$ cat config.mk
export PLATFORM = asap7
export DESIGN_NAME = acq_trigger_scheduler_flat
export DESIGN_NICKNAME = d
export VERILOG_FILES = /design/src/rtl/acq_trigger_scheduler_if.sv /design/src/rtl/acq_trigger_scheduler.sv /design/src/flat_wrapper.sv
export SDC_FILE = /design/constraint.sdc
export NUM_CORES = 1
export LEC_CHECK = 0
export BUFFER_PORTS_ARGS = -buffer_cell BUFx4_ASAP7_75t_R
export CORE_ASPECT_RATIO = 1.5
export CORE_MARGIN = 0.75
export CORE_UTILIZATION = 40
export CORNER = BC
export DETAILED_ROUTE_END_ITERATION = 7
export PLACE_DENSITY = 0.63
export SYNTH_ARGS = -nofsm -noshare
export SYNTH_HDL_FRONTEND = slang
export SYNTH_SLANG_ARGS = --single-unit
$ cat constraint.sdc
# times in ps, capacitances in fF
create_clock -name clk -period 290 [get_ports clk]
set_input_delay 43.5 -clock clk [delete_from_list [all_inputs] [get_ports clk]]
set_output_delay 43.5 -clock clk [all_outputs]
set_load 1 [all_outputs]
$ cat src/rtl/acq_trigger_scheduler_if.sv
// Trigger handshake bundle between the TTC receiver, the scheduler and the
// channel acquisition controller.
//   trig_in/trig_type_in/trig_num_in : incoming trigger strobe and payload
//   acq_ready                        : controller idle indication
//   trigger/trig_type/trig_num       : dispatch pulse and payload to controller
// master : scheduler side (consumes triggers, drives dispatch)
// slave  : environment side (TTC receiver + acquisition controller)
interface acq_trigger_scheduler_if;
  logic        trig_in;
  logic [4:0]  trig_type_in;
  logic [23:0] trig_num_in;
  logic        acq_ready;
  logic        trigger;
  logic [4:0]  trig_type;
  logic [23:0] trig_num;

  modport master (
    input  trig_in, trig_type_in, trig_num_in, acq_ready,
    output trigger, trig_type, trig_num
  );

  modport slave (
    output trig_in, trig_type_in, trig_num_in, acq_ready,
    input  trigger, trig_type, trig_num
  );
endinterface

$ cat src/rtl/acq_trigger_scheduler.sv
// Trigger queue and dispatcher. Buffers {type, num} triggers in a small FIFO
// and hands them to the acquisition controller one at a time, with a
// programmable holdoff after each acquisition. Drops on overflow are counted.
// Ports:
//   clk, reset_n : 40 MHz TTC clock, async active-low reset
//   bus          : trigger in / dispatch out / acq_ready handshake
//   enable       : allow dispatch (queue keeps accepting while low)
//   flush        : synchronous queue clear
//   holdoff      : idle cycles required after acq_ready returns high
//   pending      : queue occupancy
//   drop_cnt     : saturating dropped-trigger count
//   overflow     : sticky, set on first drop
//   state        : one-hot FSM state
//
// state     | meaning
// ----------+------------------------------------------------------------
// IDLE      | waiting for a queued trigger, enable and acq_ready
// ISSUE     | trigger pulse high for this single cycle
// WAIT_ACK  | waiting for controller to go busy (times out after 4 cycles)
// WAIT_DONE | controller busy, waiting for acq_ready to return
// HOLDOFF   | counting holdoff cycles before the next dispatch
module acq_trigger_scheduler #(
  parameter int DEPTH = 4,
  parameter int AW    = 2
) (
  input  logic                    clk,
  input  logic                    reset_n,
  acq_trigger_scheduler_if.master bus,
  input  logic                    enable,
  input  logic                    flush,
  input  logic [15:0]             holdoff,
  output logic [AW:0]             pending,
  output logic [15:0]             drop_cnt,
  output logic                    overflow,
  output logic [4:0]              state
);

  localparam logic [4:0] S_IDLE      = 5'b00001;
  localparam logic [4:0] S_ISSUE     = 5'b00010;
  localparam logic [4:0] S_WAIT_ACK  = 5'b00100;
  localparam logic [4:0] S_WAIT_DONE = 5'b01000;
  localparam logic [4:0] S_HOLDOFF   = 5'b10000;

  localparam logic [AW:0] FULL_CNT = (AW+1)'(DEPTH);

  logic [28:0]   mem [DEPTH];
  logic [AW-1:0] wr_ptr, rd_ptr;
  logic [AW:0]   count;
  logic [4:0]    state_nxt;
  logic [1:0]    ack_cnt;
  logic [15:0]   hold_cnt, hold_lim;
  logic          push, pop, drop, hold_start;

  // ---------------- FSM: state register ----------------
  always_ff @(posedge clk or negedge reset_n) begin
    if (!reset_n) state <= S_IDLE;
    else          state <= state_nxt;
  end

  // ---------------- FSM: next state ----------------
  // A WAIT_ACK timeout with holdoff == 0 returns straight to IDLE, same as
  // WAIT_DONE, so a zero holdoff never means a 65536-cycle wait.
  always_comb begin
    state_nxt = state;
    case (state)
      S_IDLE:      if (pop) state_nxt = S_ISSUE;
      S_ISSUE:     state_nxt = S_WAIT_ACK;
      S_WAIT_ACK: begin
        if (!bus.acq_ready)
          state_nxt = S_WAIT_DONE;
        else if (ack_cnt == 2'd3)
          state_nxt = (holdoff == 16'd0) ? S_IDLE : S_HOLDOFF;
      end
      S_WAIT_DONE: begin
        if (bus.acq_ready)
          state_nxt = (holdoff == 16'd0) ? S_IDLE : S_HOLDOFF;
      end
      S_HOLDOFF:   if (hold_cnt == hold_lim - 16'd1) state_nxt = S_IDLE;
      default:     state_nxt = S_IDLE;
    endcase
  end

  // ---------------- FSM: outputs ----------------
  always_comb begin
    bus.trigger = (state == S_ISSUE);
    pop         = (state == S_IDLE) && enable && bus.acq_ready &&
                  (count != '0) && !flush;
    hold_start  = (state_nxt == S_HOLDOFF) && (state != S_HOLDOFF);
  end

  // A full queue still accepts when the head leaves on the same edge.
  assign push = bus.trig_in && !flush && ((count < FULL_CNT) || pop);
  assign drop = bus.trig_in && !flush && !push;

  assign pending = count;

  // ---------------- timers ----------------
  always_ff @(posedge clk or negedge reset_n) begin
    if (!reset_n) begin
      ack_cnt  <= '0;
      hold_cnt <= '0;
      hold_lim <= '0;
    end else begin
      ack_cnt <= (state == S_WAIT_ACK) ? ack_cnt + 2'd1 : 2'd0;
      if (hold_start) begin
        hold_cnt <= '0;
        hold_lim <= holdoff;
      end else if (state == S_HOLDOFF) begin
        hold_cnt <= hold_cnt + 16'd1;
      end
    end
  end

  // ---------------- queue storage ----------------
  always_ff @(posedge clk) begin
    if (push) mem[wr_ptr] <= {bus.trig_type_in, bus.trig_num_in};
  end

  // ---------------- queue control, drop accounting, dispatch payload ----------------
  always_ff @(posedge clk or negedge reset_n) begin
    if (!reset_n) begin
      wr_ptr        <= '0;
      rd_ptr        <= '0;
      count         <= '0;
      drop_cnt      <= '0;
      overflow      <= 1'b0;
      bus.trig_type <= '0;
      bus.trig_num  <= '0;
    end else begin
      if (flush) begin
        wr_ptr <= '0;
        rd_ptr <= '0;
        count  <= '0;
      end else begin
        if (push) wr_ptr <= wr_ptr + 1'b1;
        if (pop)  rd_ptr <= rd_ptr + 1'b1;
        case ({push, pop})
          2'b10:   count <= count + 1'b1;
          2'b01:   count <= count - 1'b1;
          default: count <= count;
        endcase
      end
      if (drop) begin
        if (drop_cnt != 16'hFFFF) drop_cnt <= drop_cnt + 16'd1;
        overflow <= 1'b1;
      end
      if (pop) {bus.trig_type, bus.trig_num} <= mem[rd_ptr];
    end
  end

endmodule

$ cat src/flat_wrapper.sv
// flat-port wrapper written by rule: the top's interface ports become plain ports
module acq_trigger_scheduler_flat 
#(
  parameter int DEPTH = 4,
  parameter int AW    = 2
)
  (clk, reset_n, enable, flush, holdoff, pending, drop_cnt, overflow, state, bus_trig_in, bus_trig_type_in, bus_trig_num_in, bus_acq_ready, bus_trigger, bus_trig_type, bus_trig_num);
  acq_trigger_scheduler_if bus_i ();
  input  logic clk;
  input  logic reset_n;
  input  logic enable;
  input  logic flush;
  input  logic [15:0] holdoff;
  output logic [AW:0] pending;
  output logic [15:0] drop_cnt;
  output logic overflow;
  output logic [4:0] state;
  input wire logic [$bits(bus_i.trig_in)-1:0] bus_trig_in;
  input wire logic [$bits(bus_i.trig_type_in)-1:0] bus_trig_type_in;
  input wire logic [$bits(bus_i.trig_num_in)-1:0] bus_trig_num_in;
  input wire logic [$bits(bus_i.acq_ready)-1:0] bus_acq_ready;
  output wire logic [$bits(bus_i.trigger)-1:0] bus_trigger;
  output wire logic [$bits(bus_i.trig_type)-1:0] bus_trig_type;
  output wire logic [$bits(bus_i.trig_num)-1:0] bus_trig_num;
  assign bus_i.trig_in = bus_trig_in;
  assign bus_i.trig_type_in = bus_trig_type_in;
  assign bus_i.trig_num_in = bus_trig_num_in;
  assign bus_i.acq_ready = bus_acq_ready;
  assign bus_trigger = bus_i.trigger;
  assign bus_trig_type = bus_i.trig_type;
  assign bus_trig_num = bus_i.trig_num;
  acq_trigger_scheduler #(.DEPTH(DEPTH), .AW(AW)) u_core (.clk(clk), .reset_n(reset_n), .bus(bus_i), .enable(enable), .flush(flush), .holdoff(holdoff), .pending(pending), .drop_cnt(drop_cnt), .overflow(overflow), .state(state));
endmodule
==> results.ini, run 1 <==
[power]
leakagePower_uw=0.101
p_comb_share_pct=28.6
intPower_uw=2520
clkPwrFrac_pct=23.8
p_sw_share_pct=27.1
switching_power_uw=937
seq_power_share_pct=47.6
p_per_area_nw_per_um2=20300
irDropWorstVdd_mv=8.59

[global_routing]
grt_pass1_wl_um=4350
grt_overflow=0
grt_pass1_vias=8692
grt_max_degree=68
track_usage_pct=7.73

[floorplan]
die-area_um2=425
core_area_um2=361
pin_count=106
initial_core_util_pct=40.4
rows=86
die_h_um=24.9
die-width_um=17.1

[yosys]
synth_area_um2=146
synth-seq-area-share_pct=47.1
netlist_top_cells_area=DFFASRHQNx1 (24%), DFFHQNx1 (23%), NAND2x1 (8.8%), OA21x2 (7.3%), OA211x2 (4.8%)
avgSynthCellArea_um2=0.139
ys_top_cells_by_count=NAND2x1 (147), INVx1 (125), DFFHQNx1 (116), OA21x2 (104), DFFASRHQNx1 (92)
synth_seq_cells=208
synthCells=1052
synthArstFlopShare_pct=44.2
ys.flop_type=DFFHQNx1
synth.largest_area_cell=DFFASRHQNx1
yosysWarnings=1
yosysTopAreaCellShare_pct=23.9
synth.most_common_cell=NAND2x1
synth.distinct_cells=34

[sta]
fin_skew_ps=5.61
finalSetupTns_ps=0
setup_viol=0
worst_slew_pin_slew_ps=176
slew_violations=0
max_freq_mhz=3690
min_period_ps=271
rsz0062_at_grt=no
min_period_over_period_pct=93.4
finalHoldViolCount=0
slew_headroom_pct=45.1

[cts]
clock_sinks=208
cts_tree=built
clockRootBuffer=BUFx8
clock_path_buffers=3
clk_pin_slew_ps=15
clkLatencyLatePin_ps=61
post-cts-setup-buffer-count=0
cts_buffers=12
cts.htree.levels=1
post_cts_resized=0

[layout]
seq_area_um2=68.7
nNetsFinal=1295
drive_above_1_share_pct=35.7
n_antenna_cell=0
fin_cells=1422
n_fill_cell=1821
area_growth_pct=16.6
multi_input_area_um2=67.0

[routing]
ant_nets=0
wl_m2_um=1100
drc=0
dr.first_iter.drc_count=187
via_count=9366
routed-wl-m3_um=1340
wl_per_cell_um=1.89
firstDrtPassIters=4
highest_layer=M5
routed_wl_um=2690
dr_wl_m4_um=211
avgViaCountPerCell=6.59

[worst_setup_path]
critPathCaptureType=flop
cp_data_required_time_ps=335
worst_ep_arrival_time_ps=315
critPathMaxFanout=7
start_kind=flop
critPathKind=flop to flop

[outcome]
outcome=completed

[placement]
hpwl_um=1870
io_buffers=105
dp.cells=1388
gp_congestion=0.541

[job]
drv_cap=0

[min_path]
hold_class=input pin to flop

what timing repair did:
action                                  4_1_cts  5_1_grt
hold buffers                                 14        0
hold endpoints to repair                     16        0
endpoints found under the setup margin        0        0
worst max-delay path, cell delays in order (launching register included):
cell and delay [ps]:
DFFASRHQNx1 51, OR2x2 25, OR5x1 45, OR5x1 54
OR3x4 40, XOR2x2 25, AND2x2 14
layer usage:
metal | track usage, % | vias to the layer above
M7 | 0 | -
M1 | - | 3748
M3 | 16.0 | 364
M2 | 18.6 | 5202
M5 | 1.24 | 0
M4 | 1.65 | 52
M6 | 0 | 0
cells in the final DEF (no fill, tap or decap), types with 7 or more instances in the layout:
cell type	Yosys	layout
NAND2x1	147	147
INVx1	125	125
DFFHQNx1	116	116
BUFx4	0	105
OA21x2	104	104
DFFASRHQNx1	92	92
TIEHIx1	1	92
AO21x1	70	70
OA211x2	60	60
AND2x2	45	45
NOR2x1	37	37
AND3x1	34	34
AOI21x1	33	33
XNOR2x2	29	29
BUFx3	7	21
XOR2x2	16	16
OR3x1	16	16
BUFx2	56	15
OAI21x1	10	10
BUFx16f	0	10
BUFx6f	0	10
AND4x1	9	9
OR2x2	8	8
OR4x1	11	8
OR5x1	7	7
flip-flops by register name, summed over array words and instances (netlist names):
name	flops
u_core.state	5
u_core.bus.trig_type	5
u_core.overflow	1
u_core.drop_cnt	16
u_core.bus.trig_num	24
u_core.hold_lim	16
u_core.ack_cnt	2
u_core.wr_ptr	2
u_core.mem	116
u_core.rd_ptr	2
u_core.pending	3
u_core.hold_cnt	16
worst paths after layout:
path                                  endpoint  slack, ps  cells past startpoint                from
min in group asynchronous  u_core.hold_lim[11]          8                      2             reset_n
max in group asynchronous  u_core.hold_cnt[15]        197                      3             reset_n
hold / removal             u_core.hold_lim[11]          2                      2         holdoff[11]
hold reg to reg                u_core.overflow         38                      1     u_core.overflow
setup reg to reg           u_core.hold_cnt[12]         19                      6  u_core.hold_cnt[1]
setup / recovery           u_core.hold_cnt[12]         19                      6  u_core.hold_cnt[1]
per-stage QoR:
| step | worst slack, ps | hold slack, ps | utilization [%] | cell area (um2) | power (uW) |
|---|---|---|---|---|---|
| final | 19.3 | 1.90 | 47.1 | 170 | 3460 |
| after global routing | 13.3 | 0.426 | 47.1 | 170 | 3570 |
| after CTS | 21.8 | 0.0114 | 47.1 | 170 | 3480 |
| after detailed placement | 24.9 | 37.7 | 45.5 | 164 | 2670 |
| after global placement | 26.5 | 38.3 | 45.5 | 164 | 2660 |
| after floorplan | 38.4 | 17.7 | - | 150 | 2390 |
final cells by class:
| cell class | count | area share, % |
|---|---|---|
| multi-input cells | 655 | 39.4 |
| repair buffers | 150 | 8.84 |
| tie cells | 92 | 2.37 |
| well taps | 172 | 2.95 |
| flip-flops and latches | 208 | 40.4 |
| clock inverters | 3 | 0.129 |
| clock buffers | 17 | 2.70 |
| inverters | 125 | 3.22 |
power groups by stage:
stage	registers, uW	clock network, uW	logic (uW)
2_1_floorplan	1650	0	737
3_3_place_gp	1680	0	983
3_5_place_dp	1680	0	989
4_1_cts	1650	838	998
5_1_grt	1660	865	1040
6_report	1650	824	990
logic make-up after synthesis:
kind of cell    share of synthesized area, %
buf+inv                                 6.97
other cells                           0.0300
flops                                   47.1
simple gates                            20.6
xor+xnor                                4.95
compound gates                          20.4
Power figures use the tool's default switching activity.
==> run 2, diff against run 1 <==
- CELL_PAD_IN_SITES_DETAIL_PLACEMENT: unset -> 1
- CELL_PAD_IN_SITES_GLOBAL_PLACEMENT: unset -> 2
- PLACE_DENSITY: 0.63 -> 0.85
- TNS_END_PERCENT: unset -> 30
==> run 2 against run 1 <==
Against the previous run: routed wire length up 6.2%; sequential power about the same; clock-buffer cell count increased by 1; final area down 0.32%; worst setup slack gained 0.12 ps; clock skew grew 0.43 ps; critical endpoint unchanged; highest routed layer is now M7.
==> results.ini, run 2 (same netlist as run 1, synthesis figures left out) <==
[cts]
post-cts-setup-buffer-count=0  ; unchanged
clk_pin_slew_ps=16  ; was 15 ps
cts_buffers=13  ; was 12
clkLatencyLatePin_ps=61  ; about the same
clockRootBuffer=BUFx8  ; unchanged
clock_sinks=208  ; unchanged
cts_hold_buf=7  ; was 14
cts_tree=built  ; unchanged
cts.htree.levels=1  ; unchanged
post_cts_resized=0  ; unchanged
clock_path_buffers=3  ; unchanged

[power]
switching_power_uw=966  ; was 937 uW
p_per_area_nw_per_um2=20400  ; was 20,300 nW/um2
irDropWorstVdd_mv=8.53  ; was 8.59 mV
intPower_uw=2500  ; was 2520 uW
p_sw_share_pct=27.9  ; was 27.1%
seq_power_share_pct=47.6  ; about the same
p_comb_share_pct=28.6  ; about the same
clkPwrFrac_pct=23.8  ; about the same
leakagePower_uw=0.100  ; was 0.101 uW

[layout]
max_flop_register=u_core.mem  ; unchanged
final_util_pct=46.9  ; was 47.1%
layout_commonest_cell=NAND2x1  ; unchanged
n_antenna_cell=0  ; unchanged
fin_area_um2=169  ; was 170 um2
nNetsFinal=1289  ; was 1,295
largest_reg_flops=116  ; unchanged
n_fill_cell=2326  ; was 1,821
final_cell_mix=NAND2x1 (147), INVx1 (125), DFFHQNx1 (116)  ; unchanged
area_growth_pct=16.2  ; was 16.6%
multi_input_area_um2=67.0  ; unchanged
seq_area_um2=68.7  ; unchanged
reg.largest.list=u_core.mem (116), u_core.bus.trig_num (24)  ; unchanged
drive_above_1_share_pct=35.4  ; was 35.7%

[global_routing]
grt_overflow=0  ; unchanged
grt_pass1_vias=9179  ; was 8,692
grt_max_degree=91  ; was 68
grt_pass1_wl_um=4600  ; was 4350 um
track_usage_pct=8.22  ; was 7.73%

[worst_setup_path]
cp-startpoint=u_core.hold_cnt[1]  ; unchanged
reg2reg_from=u_core.hold_cnt[1]  ; unchanged
critPathKind=flop to flop  ; unchanged
start_kind=flop  ; unchanged
critPathMaxFanout=7  ; unchanged
worst_ep_arrival_time_ps=316  ; was 315 ps
cp_data_required_time_ps=336  ; was 335 ps
critPathCaptureType=flop  ; unchanged

[sta]
slew_violations=0  ; unchanged
min_period_over_period_pct=93.3  ; was 93.4%
finalSetupTns_ps=0  ; unchanged
rsz0062_at_grt=no  ; unchanged
worst_slew_pin_slew_ps=163  ; was 176 ps
hold_ws_ps=2.84  ; was 1.90 ps
finalHoldViolCount=0  ; unchanged
max_freq_mhz=3700  ; was 3690 MHz
fin_skew_ps=6.04  ; was 5.61 ps
min_period_ps=271  ; about the same
setup_viol=0  ; unchanged
slew_headroom_pct=49.0  ; was 45.1%

[placement]
gp_congestion=0.525  ; was 0.541
hpwl_um=1970  ; was 1870 um
place_area_um2=163  ; was 164 um2
io_buffers=105  ; unchanged

[floorplan]
rows=86  ; unchanged
die-area_um2=425  ; unchanged
pin_count=106  ; unchanged
die_h_um=24.9  ; unchanged
core_area_um2=361  ; unchanged
initial_core_util_pct=40.4  ; unchanged
die-width_um=17.1  ; unchanged

[outcome]
outcome=completed  ; unchanged

[routing]
routed_wl_um=2860  ; was 2690 um
via_count=9455  ; was 9,366
dr.first_iter.drc_count=161  ; was 187
drc=0  ; unchanged
ant_nets=0  ; unchanged
avgViaCountPerCell=6.68  ; was 6.59
firstDrtPassIters=5  ; was 4
wl_per_cell_um=2.02  ; was 1.89 um

[job]
drv_cap=0  ; unchanged

[min_path]
hp-start=bus_trig_num_in[1]  ; was holdoff[11]
hold_class=input pin to flop  ; unchanged

==> run 2: cell types whose count changed in the layout (fill, tap and decap cells not counted), sizes merged <==
cell / before / now
BUF: 167 / 161
CKINVDC: 0 / 1
INV: 128 / 127
==> run 2: worst max-delay path, stage by stage, from the launching register on <==
cell and delay (ps):
DFFASRHQNx1 51, OR2x2 25, OR5x1 45, OR5x1 54, OR3x4 39, XOR2x2 25, AND2x2 14
==> run 2: power by group through the flow <==
stage | clock, uW | sequential (uW) | combinational [uW]
after floorplan | 0 | 1650 | 737
after global placement | 0 | 1680 | 983
after detailed placement | 0 | 1680 | 992
after CTS | 838 | 1650 | 1000
after global routing | 864 | 1670 | 1050
final | 824 | 1650 | 992
==> run 2: final cells by class <==
cell class	instances	area share [%]
Clock buffer	18	2.57
Clock inverter	3	0.361
Sequential cell	208	40.5
Inverter	125	3.23
Timing Repair Buffer	143	8.46
Tap cell	172	2.96
Tie cell	92	2.37
Multi-Input combinational cell	655	39.5
==> run 2: per-layer routing <==
metal	wire length [um]	global-route usage (%)	part of all wire, %	vias to the layer above
M7	6	0	0.21	-
M6	0	0	0	2
M5	50	1.52	1.7	2
M4	177	1.44	6.2	48
M3	1460	17.8	51	303
M2	1170	18.9	41	5364
M1	-	-	-	3736
==> run 2: stage by stage <==
stage / std cells / worst slack, ps / power [uW]
floorplan: 1143 / 38.4 / 2390
global placement: 1379 / 25.8 / 2660
detailed placement: 1379 / 24.4 / 2670
CTS: 1407 / 20.8 / 3490
global route: 1416 / 13.7 / 3580
finish: 1416 / 19.4 / 3460
==> run 2: final timing paths <==
path                                  endpoint  slack [ps]  cells past startpoint
hold reg to reg                u_core.overflow          38                      1
min in group asynchronous   u_core.hold_cnt[0]           7                      1
setup reg to reg           u_core.hold_cnt[12]          19                      6
hold / removal                u_core.mem[0][1]           3                      2
setup / recovery           u_core.hold_cnt[12]          19                      6
max in group asynchronous   u_core.hold_cnt[4]         229                      2
==> run 3, diff against run 2 <==
- CORE_ASPECT_RATIO: 1.5 -> 1.1
==> run 3 against run 2 <==
Against the previous run: final area is 3.6% higher; clock skew is 0.73 ps lower; worst setup slack better by 4.5 ps; core utilization is 2.0 points higher; clock power is 14% higher; hold slack better by 0.77 ps; die area is 0.25% lower; combinational power hardly changed; sequential share of layout area is 1.4 points lower.
==> results.ini, run 3 (same netlist as run 1, synthesis figures left out) <==
[sta]
setup_viol=0  ; unchanged
max_freq_mhz=3760  ; was 3700 MHz
finalSetupTns_ps=0  ; unchanged
rsz0062_at_grt=no  ; unchanged
slew_violations=0  ; unchanged
fin_skew_ps=5.31  ; was 6.04 ps
worst_slew_pin_slew_ps=124  ; was 163 ps
finalHoldViolCount=0  ; unchanged
min_period_ps=266  ; was 271 ps
min_period_over_period_pct=91.8  ; was 93.3%
slew_headroom_pct=61.2  ; was 49.0%

[layout]
n_antenna_cell=0  ; unchanged
drive_above_1_share_pct=39.9  ; was 35.4%
layout_commonest_cell=NAND2x1  ; unchanged
fin_cells=1484  ; was 1,416
area_growth_pct=20.4  ; was 16.2%
nNetsFinal=1372  ; was 1,289
max_flop_register=u_core.mem  ; unchanged
reg.largest.list=u_core.mem (116), u_core.bus.trig_num (24)  ; unchanged
largest_reg_flops=116  ; unchanged
final_cell_mix=NAND2x1 (147), INVx1 (125), DFFHQNx1 (116)  ; unchanged
final_util_pct=49.0  ; was 46.9%

[worst_setup_path]
cp-startpoint=u_core.hold_cnt[1]  ; unchanged
worst_ep_arrival_time_ps=324  ; was 316 ps
start_kind=flop  ; unchanged
critPathKind=flop to flop  ; unchanged
cp_data_required_time_ps=348  ; was 336 ps
reg2reg_from=u_core.hold_cnt[1]  ; unchanged
critPathCaptureType=flop  ; unchanged
critPathMaxFanout=7  ; unchanged
r2r_setup_slack_ps=24  ; was 19 ps

[cts]
cts.htree.levels=1  ; unchanged
clock_path_buffers=3  ; unchanged
clock_sinks=208  ; unchanged
cts_buffers=25  ; was 13
clk_pin_slew_ps=13  ; was 16 ps
cts_hold_buf=62  ; was 7
cts_tree=built  ; unchanged
clockRootBuffer=BUFx4  ; was BUFx8
post-cts-setup-buffer-count=0  ; unchanged
post_cts_resized=0  ; unchanged
clkLatencyLatePin_ps=73  ; was 61 ps

[floorplan]
core_area_um2=359  ; was 361 um2
die-area_um2=424  ; was 425 um2
initial_core_util_pct=40.7  ; was 40.4%
die-width_um=19.7  ; was 17.1 um
pin_count=106  ; unchanged
rows=73  ; was 86
die_h_um=21.5  ; was 24.9 um

[global_routing]
grt_pass1_vias=9422  ; was 9,179
track_usage_pct=8.46  ; was 8.22%
grt_pass1_wl_um=4740  ; was 4600 um
grt_max_degree=61  ; was 91
grt_overflow=0  ; unchanged

[power]
switching_power_uw=957  ; was 966 uW
clkPwrFrac_pct=26.1  ; was 23.8%
p_comb_share_pct=28.0  ; was 28.6%
leakagePower_uw=0.104  ; was 0.100 uW
irDropWorstVdd_mv=5.07  ; was 8.53 mV
seq_power_share_pct=45.9  ; was 47.6%
intPower_uw=2640  ; was 2500 uW
p_sw_share_pct=26.6  ; was 27.9%
p_per_area_nw_per_um2=20500  ; was 20,400 nW/um2

[routing]
routed_wl_um=2920  ; was 2860 um
wl_m2_um=1250  ; was 1170 um
routed-wl-m3_um=1410  ; was 1460 um
via_count=9887  ; was 9,455
wl_per_cell_um=1.97  ; was 2.02 um
ant_nets=0  ; unchanged
dr_wl_m4_um=182  ; was 177 um
firstDrtPassIters=4  ; was 5
dr.first_iter.drc_count=226  ; was 161
drc=0  ; unchanged
highest_layer=M5  ; was M7
avgViaCountPerCell=6.66  ; was 6.68

[placement]
gp_congestion=0.561  ; was 0.525
hpwl_um=1910  ; was 1970 um
dp.cells=1354  ; was 1,379
io_buffers=105  ; unchanged

[outcome]
outcome=completed  ; unchanged

[min_path]
hold_class=input pin to flop  ; unchanged
hp-start=bus_trig_num_in[22]  ; was bus_trig_num_in[1]

[job]
drv_cap=0  ; unchanged

run 3: cell types whose count changed in the layout (fill, tap and decap cells not counted), sizes merged:
cell,change
BUF,+96
CKINVDC,-1
INV,-1
run 3: per-stage QoR:
stage          hold slack (ps)  instance area [um2]  worst slack (ps)  power (uW)
2_1_floorplan             17.7                  150              38.4        2390
3_3_place_gp              37.8                  163              28.8        2660
3_5_place_dp              38.0                  163              27.4        2670
4_1_cts                 0.0495                  174              24.7        3620
5_1_grt                  0.242                  176              18.1        3720
6_report                  3.62                  176              23.9        3600
run 3: layer usage:
metal	track usage [%]	vias to the layer above
M2	20.4	5567
M1	-	3913
M6	0	0
M3	17.1	328
M5	1.88	0
M7	0	-
M4	1.87	79
run 3: power by group through the flow:
stage / sequential (uW) / combinational, uW / clock (uW)
global route: 1670 / 1060 / 990
global placement: 1680 / 978 / 0
detailed placement: 1680 / 986 / 0
finish: 1650 / 1010 / 938
CTS: 1660 / 1010 / 953
floorplan: 1650 / 737 / 0
run 3: cell type report:
cell class,count,area (um2)
clock inverters,1,0.0729
fillers,2351,183
tie cells,92,4.02
flip-flops and latches,208,68.7
inverters,125,5.47
well taps,146,4.26
clock buffers,43,6.43
repair buffers,214,19.7
multi-input cells,655,67.0
run 3: final timing paths:
kind,endpoint,cells after the start
worst min-delay path,u_core.mem[0][22],3
worst max-delay path,u_core.hold_cnt[15],6
max in group asynchronous,u_core.ack_cnt[0],5
worst min register to register,u_core.overflow,1
worst max register to register,u_core.hold_cnt[15],6
min in group asynchronous,u_core.state[0],4
run 3: worst max-delay path, stage by stage (launching register included):
cell         delay, ps
DFFASRHQNx1         50
OR2x2               25
OR5x1               44
OR5x1               54
OR4x2               39
XOR2x2              25
AND2x2              14
